[src/rtl/mc_pkg.sv]
// Shared encodings for the multicycle control unit: states, ALU ops, immediate
// formats, opcodes and the datapath strobe bundle.
package mc_pkg;

    localparam int unsigned STATE_W = 4;
    localparam int unsigned ALU_W   = 4;
    localparam int unsigned IMM_W   = 3;
    localparam int unsigned OP_W    = 7;
    localparam int unsigned F3_W    = 3;

    typedef enum logic [STATE_W-1:0] {
        S_FETCH    = 4'd0,
        S_DECODE   = 4'd1,
        S_MEMADR   = 4'd2,
        S_MEMREAD  = 4'd3,
        S_MEMWB    = 4'd4,
        S_MEMWRITE = 4'd5,
        S_EXECR    = 4'd6,
        S_EXECI    = 4'd7,
        S_ALUWB    = 4'd8,
        S_BRANCH   = 4'd9,
        S_JAL      = 4'd10,
        S_JALR     = 4'd11,
        S_LUI      = 4'd12,
        S_AUIPC    = 4'd13,
        S_TRAP     = 4'd14
    } state_e;

    typedef enum logic [ALU_W-1:0] {
        ALU_ADD   = 4'b0000,
        ALU_SUB   = 4'b0001,
        ALU_AND   = 4'b0010,
        ALU_OR    = 4'b0011,
        ALU_XOR   = 4'b0100,
        ALU_SLT   = 4'b0101,
        ALU_SLTU  = 4'b0110,
        ALU_SLL   = 4'b0111,
        ALU_SRL   = 4'b1000,
        ALU_SRA   = 4'b1001,
        ALU_PASSB = 4'b1010
    } alu_op_e;

    typedef enum logic [IMM_W-1:0] {
        IMM_I = 3'b000,
        IMM_S = 3'b001,
        IMM_B = 3'b010,
        IMM_J = 3'b011,
        IMM_U = 3'b100
    } imm_e;

    // Selects how the ALU decoder interprets funct3/funct7b5
    typedef enum logic [2:0] {
        CLS_ADD    = 3'd0,
        CLS_RTYPE  = 3'd1,
        CLS_ITYPE  = 3'd2,
        CLS_BRANCH = 3'd3,
        CLS_PASSB  = 3'd4
    } alu_cls_e;

    typedef struct packed {
        logic       mem_write;
        logic       reg_write;
        logic       ir_write;
        logic       adr_src;
        logic       pc_write;
        logic [1:0] result_src;
        logic [1:0] alu_src_a;
        logic [1:0] alu_src_b;
    } ctrl_t;

    localparam logic [OP_W-1:0] OP_LOAD   = 7'b0000011;
    localparam logic [OP_W-1:0] OP_STORE  = 7'b0100011;
    localparam logic [OP_W-1:0] OP_RTYPE  = 7'b0110011;
    localparam logic [OP_W-1:0] OP_ITYPE  = 7'b0010011;
    localparam logic [OP_W-1:0] OP_BRANCH = 7'b1100011;
    localparam logic [OP_W-1:0] OP_JAL    = 7'b1101111;
    localparam logic [OP_W-1:0] OP_JALR   = 7'b1100111;
    localparam logic [OP_W-1:0] OP_LUI    = 7'b0110111;
    localparam logic [OP_W-1:0] OP_AUIPC  = 7'b0010111;

    // funct3 010/011 never name a branch; the reduced variant supports beq only
    function automatic logic branch_f3_ok(input logic [F3_W-1:0] f3, input logic full);
        if (full) begin
            return (f3 != 3'b010) && (f3 != 3'b011);
        end
        return f3 == 3'b000;
    endfunction

endpackage

[src/rtl/mc_alu_dec.sv]
// ALU operation decode from instruction class, funct3 and funct7b5.
module mc_alu_dec
    import mc_pkg::*;
(
    input  alu_cls_e        cls_i,
    input  logic [F3_W-1:0] funct3_i,
    input  logic            funct7b5_i,
    output alu_op_e         alu_ctrl_o
);

    always_comb begin
        alu_ctrl_o = ALU_ADD;
        case (cls_i)
            CLS_RTYPE, CLS_ITYPE: begin
                case (funct3_i)
                    3'b000:  alu_ctrl_o = (cls_i == CLS_RTYPE && funct7b5_i) ? ALU_SUB : ALU_ADD;
                    3'b001:  alu_ctrl_o = ALU_SLL;
                    3'b010:  alu_ctrl_o = ALU_SLT;
                    3'b011:  alu_ctrl_o = ALU_SLTU;
                    3'b100:  alu_ctrl_o = ALU_XOR;
                    3'b101:  alu_ctrl_o = funct7b5_i ? ALU_SRA : ALU_SRL;
                    3'b110:  alu_ctrl_o = ALU_OR;
                    default: alu_ctrl_o = ALU_AND;
                endcase
            end
            // Branch compare: equality via SUB, ordering via SLT/SLTU
            CLS_BRANCH: begin
                case (funct3_i)
                    3'b000, 3'b001: alu_ctrl_o = ALU_SUB;
                    3'b100, 3'b101: alu_ctrl_o = ALU_SLT;
                    3'b110, 3'b111: alu_ctrl_o = ALU_SLTU;
                    default:        alu_ctrl_o = ALU_ADD;
                endcase
            end
            CLS_PASSB: alu_ctrl_o = ALU_PASSB;
            default:   alu_ctrl_o = ALU_ADD;
        endcase
    end

endmodule

[src/rtl/mc_control_unit.sv]
// Multicycle RV32I control unit: Moore FSM driving datapath strobes, with
// same-cycle branch resolution and a sticky illegal-instruction trap.
module mc_control_unit
    import mc_pkg::*;
#(
    parameter bit MEM_WAIT    = 1'b0,
    parameter bit FULL_BRANCH = 1'b1
)(
    input  logic               clk,
    input  logic               reset,
    input  logic [OP_W-1:0]    op,
    input  logic [F3_W-1:0]    funct3,
    input  logic               funct7b5,
    input  logic               Zero,
    input  logic               mem_ready,
    output logic               MemWrite,
    output logic               RegWrite,
    output logic               IRWrite,
    output logic               AdrSrc,
    output logic               PCWrite,
    output logic [1:0]         ResultSrc,
    output logic [1:0]         ALUSrcA,
    output logic [1:0]         ALUSrcB,
    output logic [IMM_W-1:0]   ImmSrc,
    output logic [ALU_W-1:0]   ALUControl,
    output logic               illegal,
    output logic [STATE_W-1:0] state_o
);

    state_e   state_q, state_d;
    logic     illegal_q, illegal_d;
    ctrl_t    ctrl;
    alu_cls_e alu_cls;
    alu_op_e  alu_op;
    imm_e     imm_sel;
    logic     mem_go;
    logic     taken;

    assign mem_go = !MEM_WAIT || mem_ready;

    always_ff @(posedge clk) begin
        if (reset) begin
            state_q   <= S_FETCH;
            illegal_q <= 1'b0;
        end else begin
            state_q   <= state_d;
            illegal_q <= illegal_d;
        end
    end

    // beq/bge/bgeu take on a zero compare result, bne/blt/bltu on non-zero
    always_comb begin
        case (funct3)
            3'b000, 3'b101, 3'b111: taken = Zero;
            default:                taken = !Zero;
        endcase
    end

    always_comb begin
        state_d   = state_q;
        illegal_d = illegal_q;
        ctrl      = '0;
        alu_cls   = CLS_ADD;
        case (state_q)
            S_FETCH: begin
                ctrl.ir_write   = 1'b1;
                ctrl.pc_write   = 1'b1;
                ctrl.alu_src_b  = 2'b10;
                ctrl.result_src = 2'b10;
                if (mem_go) state_d = S_DECODE;
            end
            S_DECODE: begin
                ctrl.alu_src_a = 2'b01;
                ctrl.alu_src_b = 2'b01;
                case (op)
                    OP_LOAD, OP_STORE: state_d = S_MEMADR;
                    OP_RTYPE:          state_d = S_EXECR;
                    OP_ITYPE:          state_d = S_EXECI;
                    OP_BRANCH:         state_d = branch_f3_ok(funct3, FULL_BRANCH) ? S_BRANCH : S_TRAP;
                    OP_JAL:            state_d = S_JAL;
                    OP_JALR:           state_d = S_JALR;
                    OP_LUI:            state_d = S_LUI;
                    OP_AUIPC:          state_d = S_AUIPC;
                    default:           state_d = S_TRAP;
                endcase
            end
            S_MEMADR: begin
                ctrl.alu_src_a = 2'b10;
                ctrl.alu_src_b = 2'b01;
                state_d = (op == OP_STORE) ? S_MEMWRITE : S_MEMREAD;
            end
            S_MEMREAD: begin
                ctrl.adr_src = 1'b1;
                if (mem_go) state_d = S_MEMWB;
            end
            S_MEMWB: begin
                ctrl.result_src = 2'b01;
                ctrl.reg_write  = 1'b1;
                state_d = S_FETCH;
            end
            S_MEMWRITE: begin
                ctrl.adr_src   = 1'b1;
                ctrl.mem_write = 1'b1;
                if (mem_go) state_d = S_FETCH;
            end
            S_EXECR: begin
                ctrl.alu_src_a = 2'b10;
                alu_cls = CLS_RTYPE;
                state_d = S_ALUWB;
            end
            S_EXECI: begin
                ctrl.alu_src_a = 2'b10;
                ctrl.alu_src_b = 2'b01;
                alu_cls = CLS_ITYPE;
                state_d = S_ALUWB;
            end
            S_ALUWB: begin
                ctrl.reg_write = 1'b1;
                state_d = S_FETCH;
            end
            S_BRANCH: begin
                ctrl.alu_src_a = 2'b10;
                ctrl.pc_write  = taken;
                alu_cls = CLS_BRANCH;
                state_d = S_FETCH;
            end
            S_JAL: begin
                ctrl.alu_src_a = 2'b01;
                ctrl.alu_src_b = 2'b10;
                ctrl.pc_write  = 1'b1;
                state_d = S_ALUWB;
            end
            S_JALR: begin
                ctrl.alu_src_a  = 2'b10;
                ctrl.alu_src_b  = 2'b01;
                ctrl.result_src = 2'b10;
                ctrl.pc_write   = 1'b1;
                state_d = S_ALUWB;
            end
            S_LUI: begin
                ctrl.alu_src_b = 2'b01;
                alu_cls = CLS_PASSB;
                state_d = S_ALUWB;
            end
            S_AUIPC: begin
                ctrl.alu_src_a = 2'b01;
                ctrl.alu_src_b = 2'b01;
                state_d = S_ALUWB;
            end
            S_TRAP:  state_d = S_TRAP;
            default: state_d = S_TRAP;
        endcase
        if (state_d == S_TRAP) illegal_d = 1'b1;
    end

    mc_alu_dec u_alu_dec (
        .cls_i      (alu_cls),
        .funct3_i   (funct3),
        .funct7b5_i (funct7b5),
        .alu_ctrl_o (alu_op)
    );

    always_comb begin
        case (op)
            OP_STORE:         imm_sel = IMM_S;
            OP_BRANCH:        imm_sel = IMM_B;
            OP_JAL:           imm_sel = IMM_J;
            OP_LUI, OP_AUIPC: imm_sel = IMM_U;
            default:          imm_sel = IMM_I;
        endcase
    end

    // Write strobes are forced low while reset is held, whatever the state
    assign MemWrite   = ctrl.mem_write & ~reset;
    assign RegWrite   = ctrl.reg_write & ~reset;
    assign IRWrite    = ctrl.ir_write  & ~reset;
    assign PCWrite    = ctrl.pc_write  & ~reset;
    assign AdrSrc     = ctrl.adr_src;
    assign ResultSrc  = ctrl.result_src;
    assign ALUSrcA    = ctrl.alu_src_a;
    assign ALUSrcB    = ctrl.alu_src_b;
    assign ImmSrc     = imm_sel;
    assign ALUControl = alu_op;
    assign illegal    = illegal_q;
    assign state_o    = state_q;

endmodule

[config.mk]
export PLATFORM = asap7
export DESIGN_NAME = mc_control_unit
export DESIGN_NICKNAME = d
export VERILOG_FILES = /design/src/rtl/mc_pkg.sv /design/src/rtl/mc_alu_dec.sv /design/src/rtl/mc_control_unit.sv
export SDC_FILE = /design/constraint.sdc
export NUM_CORES = 1
export LEC_CHECK = 0
export ABC_AREA = 1
export BUFFER_PORTS_ARGS = -buffer_cell BUFx3_ASAP7_75t_R
export CORE_ASPECT_RATIO = 1.25
export CORE_MARGIN = 1
export CORE_UTILIZATION = 45
export CORNER = BC
export DETAILED_ROUTE_END_ITERATION = 10
export PLACE_DENSITY = 0.73
export SETUP_SLACK_MARGIN = 20.0
export SLEW_MARGIN = 0
export SYNTH_ARGS = -nofsm -noshare
export SYNTH_HDL_FRONTEND = slang
export SYNTH_SLANG_ARGS = --single-unit
[constraint.sdc]
# times in ps, capacitances in fF
create_clock -name clk -period 200 [get_ports clk]
set_clock_uncertainty 5 [all_clocks]
set_input_delay 10 -clock clk [delete_from_list [all_inputs] [get_ports clk]]
set_output_delay 10 -clock clk [all_outputs]
set_load 10 [all_outputs]
==> results of run 1 <==
## final cells by class
cell class                 instances  area share [%]
sequential                         5            8.31
tap                               40            6.39
inverter                          20            5.36
multi-input combinational         85            52.0
timing repair buffer              49            26.3
clock buffer                       4            1.60
## report_power, final
part / leakage (nW) / switching (W) / internal (W)
clock network: 0.174 / 0.0000158 / 0.0000262
logic: 12.4 / 0.000431 / 0.000315
registers: 0.979 / 0.0000266 / 0.0000694
total: 13.5 / 0.000474 / 0.000410
## metal layers
| layer | global-route usage [%] | share of wire [%] | up-vias |
|---|---|---|---|
| M7 | 0 | 0 | - |
| M5 | 2.79 | 4.1 | 0 |
| M4 | 2.29 | 9.3 | 15 |
| M1 | - | - | 476 |
| M3 | 15.5 | 55 | 57 |
| M2 | 11.8 | 31 | 551 |
| M6 | 0 | 0 | 0 |
## cell families after synthesis
group	after synthesis	synth area share, %
AOI/OAI and AO/OA	33	30.1
buffers and inverters	22	10.0
DFF	5	12.5
and+or+nand+nor	52	47.4
## critical path: cells and delay by family (launching register included)
family	cells	cell delay (ps)
buf+inv	1	17
compound gates	2	27
flops	1	54
simple gates	3	51
## stage by stage
| stage | setup slack, ps | hold WS [ps] | total power [W] | utilization (%) |
|---|---|---|---|---|
| 3_5_place_dp | 24.4 | 17.8 | 0.000705 | 65.8 |
| 6_report | 6.85 | 2.78 | 0.000884 | 75.4 |
| 3_3_place_gp | 24.7 | 18.1 | 0.000703 | 65.8 |
| 5_1_grt | 3.11 | 3.06 | 0.000908 | 75.4 |
| 2_1_floorplan | 19.8 | 1.40 | 0.000568 | - |
| 4_1_cts | 8.22 | 2.58 | 0.000868 | 74.3 |
## synth_stat cells, drive strengths merged
master and n:
AND2 12, AND3 10, AND4 1, AO21 14, AO22 1, AO221 3, AO32 2, AOI21 5
BUF 2, DFFHQN 5, INV 20, NAND2 10, NAND3 1, NOR2 14, NOR3 3, OA21 2
OA211 1, OAI21 5, OR4 1
## flip-flops by register name, summed over array words and instances, names as in the netlist
name	flops
state_o	4
illegal	1
## placed cells by master (no fill, tap or decap)
master    netlist  layout
BUFx3           0      38
INVx1          16      15
AO21x1         14      13
AND3x1         10       9
NOR2x1         13       9
AND2x2         11       8
BUFx6f          1       8
NAND2x1         6       6
NOR2x2          1       5
OAI21x1         5       5
AOI21x1         5       5
BUFx2           1       5
NAND2x2         4       4
DFFHQNx2        0       4
INVx2           3       3
AND2x4          0       3
AO221x1         3       3
INVx3           1       2
NOR3x2          2       2
AO32x1          2       2
OA21x2          2       2
BUFx4f          0       2
AND4x2          1       1
AND2x6          1       1
AND3x2          0       1
OR4x2           0       1
AO21x2          0       1
AO22x1          1       1
NAND3x1         1       1
NOR3x1          1       1
OA211x2         1       1
DFFHQNx1        5       1
## worst max-delay path by stage
stage                     slack, ps       start  cells after the start          to
after floorplan                  20  state_o[1]                      6     PCWrite
after global placement           25  state_o[1]                      5  ALUSrcB[0]
after detailed placement         24  state_o[1]                      5  ALUSrcB[0]
after CTS                         8  state_o[3]                      6     PCWrite
after global routing              3  state_o[0]                      7     PCWrite
final                             7  state_o[3]                      6     PCWrite
## repair_timing
item                       CTS  global route
setup buffers               10             1
hold endpoints to repair     2             0
hold buffers                 1             0
setup endpoints to repair    9            11
resized for setup           21             6
pin swaps                    3             0
==> impl_metrics.csv, run 1 <==
group,metric,value,unit
run_status,status,"finished, final reports clean",
floorplanning,start_util,48.2,%
drt,ant_nets,0,
global_route,grt_pass1_wl,439,µm
worst_setup_path,arrival,178,ps
sta,max_slew_margin,84.2,%
drt,drtIter0Drc,4,
worst_setup_path,path_cells,"AND2x6 -> AND2x4 -> AO21x2 -> NOR2x1 -> AOI21x1 -> BUFx6f",
final_layout,multi_input_area,9.49,µm²
sta,fmax,5.18,GHz
place,place.gp.congestion,0.528,
yosys,seq_area_frac_synth,12.5,%
drt,m4_length,25,µm
yosys,synth.avg_cell_area,0.104,µm²
final_layout,instances_no_fill,203,
final_layout,fillCellCount,147,
drt,routed_wl,269,µm
final_layout,area_delta_synth_final,56.4,%
clock_tree,cts-root-buf,"BUFx2",
yosys,syn_nets,127,
clock_tree,clock_latency,26,ps
min_path,hold_path_end,"state_o[2]",
worst_setup_path,critPathSlowestCell,"DFFHQNx2",
final_layout,drive_gt1_share,56.4,%
sta,rsz0062_at_grt,"true",
drt,vias,1099,
sta,setup_viol,0,
floorplanning,dieArea,50.4,µm²
clock_tree,ctsLongestPathBuffers,2,
yosys,ys_types,26,
yosys,yosys.area.top_type,"DFFHQNx1",
clock_tree,cts_tree,"done",
clock_tree,cts.sinks,5,
worst_setup_path,end_kind,"primary output",
worst_setup_path,cp_max_fo,7,
drt,vias_per_cell,5.41,
final_layout,design_area,18.2,µm²
worst_setup_path,ff2ff_path_depth,7,
sta,setup_tns,0,ps
drt,wire_per_inst,1.33,µm
floorplanning,ios,38,
final_layout,diodes,0,
min_path,min_path_type,"in -> reg",
min_path,timing.hold.worst_path_depth,3,
floorplanning,die_h,7.69,µm
sta,final.period_utilization,96.6,%
power,vdd_drop_max,28600,µV
worst_setup_path,startpoint_type,"flop",
drt,dr.pass1.iters,3,
clock_tree,ctsHtreeMaxLevel,1,
floorplanning,rows,20,
final_layout,final_nets,179,
global_route,grt_pass1_vias,1078,
yosys,yosys.area.top_type_share,12.5,%
yosys,syn_area,11.7,µm²
run,cap_violations,0,
sta,period_minus_slack,193,ps
place,io_buffers,36,
worst_setup_path,cp.required,185,ps
place,dp_hpwl,221,µm
global_route,grt_overflow,0,
worst_setup_path,rr_endpoint,"illegal",
yosys,synth.area.top_cells,"DFFHQNx1, AO21x1, NOR2x1",
power,leakage,13.5,nW
place,placed_cell_area,15.9,µm²
sta,tightest_slew,50.5,ps
yosys,syn_inst,112,
global_route,grt_max_degree,8,
floorplanning,core_region_area,24.2,µm²
yosys,ys_seq_elements,5,
worst_setup_path,crit_type,"reg -> out",
min_path,worstHoldStart,"reset",
global_route,track_usage,6.76,%
yosys,yosys_warnings,1,
drt,wl_m2,84,µm
drt,drc,0,
floorplanning,die_w,6.55,µm
sta,drv_slew,0,
final_layout,ff_latch_area,1.52,µm²
clock_tree,cts_made_buffers,3,
power,p_per_area,48500,mW/mm²
drt,wl_m3,148,µm
place,dp.cells,187,
worst_setup_path,reg2reg_from,"state_o[3]",
clock_tree,path_clk_slew,9,ps
worst_setup_path,slowest_delay,54,ps
worst_setup_path,rrSetupSlack,37,ps
sta,report.final.hold_viol_count,0,
No activity file was read; power rests on OpenSTA's default activity.
==> run 2, diff against run 1 <==
--- a/config.mk
+++ b/config.mk
@@ -11,6 +11,6 @@
 export CORE_MARGIN = 1
-export CORE_UTILIZATION = 45
+export CORE_UTILIZATION = 49
 export CORNER = BC
 export DETAILED_ROUTE_END_ITERATION = 10
-export PLACE_DENSITY = 0.73
+export PLACE_DENSITY = 0.79
 export SETUP_SLACK_MARGIN = 20.0
--- a/constraint.sdc
+++ b/constraint.sdc
@@ -5,2 +5,2 @@
 set_output_delay 10 -clock clk [all_outputs]
-set_load 10 [all_outputs]
+set_load 2 [all_outputs]
==> run 2 against run 1 <==
Worst hold slack gained 0.94 ps. Critical path depth shrank 1. First-iteration DRC count grew 75%. Sequential power shrank 7.1%. Power shrank 32%. Die area shrank 5.9%. Global-route usage grew 0.40 points. Sequential share of layout area grew 0.54 points. Design area shrank 6.1%. Critical endpoint is now ALUSrcB[0]. Flip-flop and latch count is the same. Routed wire length grew 1.1%. Via count grew 2.1%.
==> impl_metrics.csv, run 2 (synthesis gave the netlist of run 1 again) <==
group,metric,value,unit
worst_setup_path,startpoint,"state_o[3]",
worst_setup_path,crit_type,"reg -> out",
drt,ant_nets,0,
drt,vias,1122,
drt,drc,0,
final_layout,layout_common_cells,"BUFx3, INVx1, AO21x1, NOR2x1, AND2x2",
sta,final.period_utilization,92.6,%
worst_setup_path,rrSetupSlack,35,ps
drt,m4_length,24,µm
floorplanning,start_util,52.6,%
run_status,status,"finished, final reports clean",
final_layout,largest_register_ffs,4,
power,leakage,12.2,nW
global_route,grt_max_degree,11,
floorplanning,ios,38,
drt,vias_per_cell,5.70,
global_route,grt_pass1_vias,1111,
min_path,timing.hold.worst_path_depth,3,
final_layout,area_delta_synth_final,46.9,%
drt,routed_wl,272,µm
worst_setup_path,end_kind,"primary output",
worst_setup_path,arrival,170,ps
clock_tree,ctsLongestPathBuffers,2,
global_route,m4_usage,2.00,%
sta,drv_slew,0,
drt,drtIter0Drc,7,
power,vdd_drop_max,15500,µV
floorplanning,rows,19,
clock_tree,ctsHtreeMaxLevel,1,
worst_setup_path,startpoint_type,"flop",
sta,rsz0062_at_grt,"true",
min_path,min_path_type,"in -> reg",
drt,wl_m2,91,µm
final_layout,drive_gt1_share,52.2,%
place,dp_hpwl,224,µm
worst_setup_path,reg2reg_from,"state_o[1]",
worst_setup_path,cp_max_fo,5,
sta,fmax,5.40,GHz
drt,dr.pass1.iters,2,
sta,setup_tns,0,ps
sta,period_minus_slack,185,ps
drt,wire_per_inst,1.38,µm
global_route,grt_use_m2,12.8,%
clock_tree,cts-root-buf,"BUFx2",
min_path,hold_path_end,"state_o[1]",
clock_tree,clock_latency,26,ps
final_layout,diodes,0,
place,place.gp.congestion,0.529,
place,io_buffers,36,
clock_tree,cts_made_buffers,3,
final_layout,fillCellCount,141,
power,p_per_area,34900,mW/mm²
floorplanning,die_h,7.45,µm
floorplanning,die_w,6.36,µm
drt,wl_m3,147,µm
clock_tree,path_clk_slew,9,ps
clock_tree,cts_tree,"done",
final_layout,final_nets,175,
sta,max_slew_margin,83.4,%
worst_setup_path,ff2ff_path_depth,8,
global_route,grt_overflow,0,
worst_setup_path,cp.required,185,ps
min_path,worstHoldStart,"reset",
clock_tree,cts.sinks,5,
global_route,grt_pass1_wl,457,µm
final_layout,final_common_cell,"BUFx3",
floorplanning,core_region_area,22.2,µm²
run,cap_violations,0,
global_route,grt_busiest_layer,"M3",
global_route,grtUsagem3,17.2,%
sta,setup_viol,0,
sta,tightest_slew,53.3,ps
sta,report.final.hold_viol_count,0,
worst_setup_path,rr_endpoint,"state_o[2]",
global_route,track_usage,7.16,%
power,power,0.000597,W
floorplanning,dieArea,47.4,µm²
==> run 2: cell types whose count changed in the layout (fill, tap and decap cells not counted), sizes merged <==
cell	change
BUF	-4
==> run 2: worst max-delay path, cell delays in order, from the launching register on <==
cell,delay (ps)
DFFHQNx2,50
NOR2x1,20
NOR2x1,17
AND2x2,19
OR4x1,23
BUFx3,15
==> run 2: per-stage QoR <==
stage,hold WS [ps],utilization (%),instance area (µm²),setup slack (ps),cells
final,3.71,77.3,17.1,14.7,197
after CTS,1.86,76.3,16.9,14.7,196
after global placement,18.2,71.3,15.8,31.0,185
after detailed placement,18.3,71.3,15.8,30.7,185
after floorplan,0.737,-,11.7,41.8,112
after global routing,3.48,77.3,17.1,7.73,197
==> run 2: worst max path at each step <==
stage                      end  slack, ps
floorplan              illegal         42
global placement       PCWrite         31
detailed placement     PCWrite         31
CTS                 ALUSrcB[0]         15
global route        ALUSrcB[0]          8
finish              ALUSrcB[0]         15
==> run 2: cell type report <==
| type | count | area, µm² | share of cell area [%] |
|---|---|---|---|
| multi-input combinational | 85 | 9.27 | 54.1 |
| timing repair buffer | 45 | 3.98 | 23.2 |
| sequential | 5 | 1.52 | 8.85 |
| tap | 38 | 1.11 | 6.47 |
| inverter | 20 | 0.962 | 5.62 |
| clock buffer | 4 | 0.292 | 1.70 |
==> run 2: repair_timing <==
action                                  CTS  global route
pin swaps                                 1             0
endpoints found under the setup margin    5             6
hold endpoints to repair                  2             0
hold buffers                              1             0
gates cloned                              0             0
gates resized for setup                   6             3
setup buffers                             6             1
==> run 2: metal layers <==
| layer | share of wire [%] | up-vias |
|---|---|---|
| M2 | 33 | 579 |
| M5 | 3.3 | 0 |
| M4 | 8.8 | 13 |
| M3 | 54 | 62 |
| M1 | - | 468 |
| M6 | 0 | 0 |
| M7 | 0 | - |
==> run 2: report_power, final <==
| part | internal (W) | leakage [nW] | switching, W | total (W) |
|---|---|---|---|---|
| Clock | 0.0000262 | 0.174 | 0.0000158 | 0.0000420 |
| Combinational | 0.000244 | 11.1 | 0.000222 | 0.000466 |
| Sequential | 0.0000694 | 0.979 | 0.0000198 | 0.0000892 |
| Total | 0.000339 | 12.2 | 0.000258 | 0.000597 |
==> run 3, diff against run 2 <==
CELL_PAD_IN_SITES_DETAIL_PLACEMENT = 1   (was not set)
CELL_PAD_IN_SITES_GLOBAL_PLACEMENT = 1   (was not set)
CORE_UTILIZATION = 35   (was 49)
PLACE_DENSITY = 0.78   (was 0.79)
==> run 3 against run 2 <==
Sequential power rose by 9.0%. Global-route usage fell by 0.35 points. Power rose by 11%. Final cell count rose by 7.1%. Flip-flop and latch count did not move. Clock-buffer cell count did not move. Largest cell class unchanged. Via count fell by 0.45%. Fmax fell by 3.0%. Design area rose by 5.9%. Sequential share of layout area fell by 0.49 points. Register-to-register slack got worse by 12 ps. Critical path depth rose by 1.
==> impl_metrics.csv, run 3 (synthesis gave the netlist of run 1 again) <==
group,metric,value,unit
run_status,status,"finished, final reports clean",
final_layout,fillCellCount,284,
power,intPower,0.000375,W
sta,report.final.hold_viol_count,0,
floorplanning,start_util,36.6,%
drt,routed_wl,353,µm
clock_tree,cts_made_buffers,3,
final_layout,final_nets,181,
sta,setup_tns,0,ps
final_layout,area_delta_synth_final,55.5,%
place,dp_hpwl,260,µm
drt,wire_per_inst,1.67,µm
clock_tree,ctsLongestPathBuffers,2,
worst_setup_path,arrival,176,ps
power,power_frac_comb,78.8,%
drt,wl_m2,108,µm
global_route,track_usage,6.80,%
floorplanning,die_h,8.45,µm
power,p_sw_share,43.3,%
worst_setup_path,end_kind,"primary output",
floorplanning,ios,38,
sta,drv_slew,0,
final_layout,final_core_util,56.9,%
final_layout,layout_common_cells,"BUFx3, INVx1, AO21x1, AND3x1, NOR2x1",
sta,rsz0062_at_grt,"true",
run,cap_violations,0,
drt,wl_m3,206,µm
sta,tightest_slew,52.7,ps
floorplanning,core_region_area,31.9,µm²
clock_tree,ctsHtreeMaxLevel,1,
final_layout,instances_no_fill,211,
floorplanning,die_w,7.16,µm
power,p_per_area,36400,mW/mm²
sta,max_slew_margin,83.5,%
final_layout,diodes,0,
global_route,grt_max_degree,11,
final_layout,drive_gt1_share,55.8,%
floorplanning,rows,23,
place,dp.cells,193,
final_layout,final_common_cell,"BUFx3",
power,p_switching,0.000286,W
sta,period_minus_slack,191,ps
drt,drc,0,
worst_setup_path,rr_endpoint,"state_o[2]",
place,io_buffers,36,
clock_tree,cts_tree,"done",
worst_setup_path,crit_path_end,"PCWrite",
drt,drtIter0Drc,41,
drt,vias,1117,
floorplanning,dieArea,60.6,µm²
worst_setup_path,cp_max_fo,7,
worst_setup_path,rrSetupSlack,23,ps
worst_setup_path,cp.required,185,ps
clock_tree,clock_latency,27,ps
global_route,grt_pass1_vias,1191,
global_route,grt_pass1_wl,524,µm
power,power.share.clock,6.4,%
power,vdd_drop_max,13900,µV
sta,setup_viol,0,
clock_tree,path_clk_slew,10,ps
worst_setup_path,crit_type,"reg -> out",
drt,vias_per_cell,5.29,
drt,m4_length,28,µm
final_layout,largest_register_ffs,4,
worst_setup_path,ff2ff_path_depth,9,
clock_tree,cts-root-buf,"BUFx2",
drt,ant_nets,0,
worst_setup_path,reg2reg_from,"state_o[3]",
place,place.gp.congestion,0.492,
drt,dr.pass1.iters,3,
power,p_seq_share,14.7,%
sta,final.period_utilization,95.5,%
global_route,grt_overflow,0,
worst_setup_path,startpoint_type,"flop",
clock_tree,cts.sinks,5,
min_path,min_path_type,"in -> reg",
power,leakage,13.1,nW
worst_setup_path,startpoint,"state_o[0]",
sta,fmax,5.24,GHz
run 3: worst min-delay path by stage:
stage,start,endpoint,slack [ps],cells past startpoint
after floorplan,reset,state_o[1],0.7,1
after global placement,reset,state_o[2],18,2
after detailed placement,reset,state_o[1],18,2
after CTS,reset,state_o[2],3,3
after global routing,reset,state_o[2],4,3
final,reset,state_o[2],4,3
run 3: cell type report:
class                   count  area [µm²]  area share [%]
multi-input cells          85        9.46            52.2
repair buffers             51        4.56            25.2
flip-flops and latches      5        1.52            8.36
well taps                  46        1.34            7.40
inverters                  20       0.962            5.31
clock buffers               4       0.292            1.61
run 3: worst max-delay path: stages, from the launching register on:
cell	delay, ps
DFFHQNx2	55
AND2x4	23
AND2x2	15
AO21x1	19
NOR2x1	11
AOI21x1	9
BUFx3	15
run 3: routing by layer:
layer	global-route usage [%]	up-vias	part of all wire, %
M1	-	480	-
M2	10.3	572	31
M3	17.4	50	58
M4	2.52	15	7.9
M5	2.15	0	2.5
M6	0	0	0
M7	0	-	0
run 3: repair_timing:
| action | 4_1_cts | 5_1_grt |
|---|---|---|
| pin swaps | 3 | 1 |
| hold buffers | 1 | 0 |
| setup buffers | 8 | 5 |
| endpoints found under the setup margin | 6 | 9 |
| endpoints found under the hold margin | 2 | 0 |
| gates resized for setup | 13 | 2 |
run 3: power by group through the flow:
stage                     Sequential (W)  Clock (W)  Combinational (W)
after CTS                      0.0000958  0.0000427           0.000476
after detailed placement       0.0000916          0           0.000411
after global placement         0.0000908          0           0.000407
after global routing           0.0000988  0.0000444           0.000540
final                          0.0000972  0.0000426           0.000521
after floorplan                0.0000839          0           0.000278
run 3: stage by stage:
step                area, µm²  hold WS, ps  worst slack, ps  power [W]
global route             18.1         3.71             2.45   0.000683
floorplan                11.7        0.737             41.8   0.000362
finish                   18.1         3.96             8.99   0.000660
CTS                      17.6         3.09             10.7   0.000614
detailed placement       16.0         18.2             28.6   0.000502
global placement         16.0         18.4             30.2   0.000498
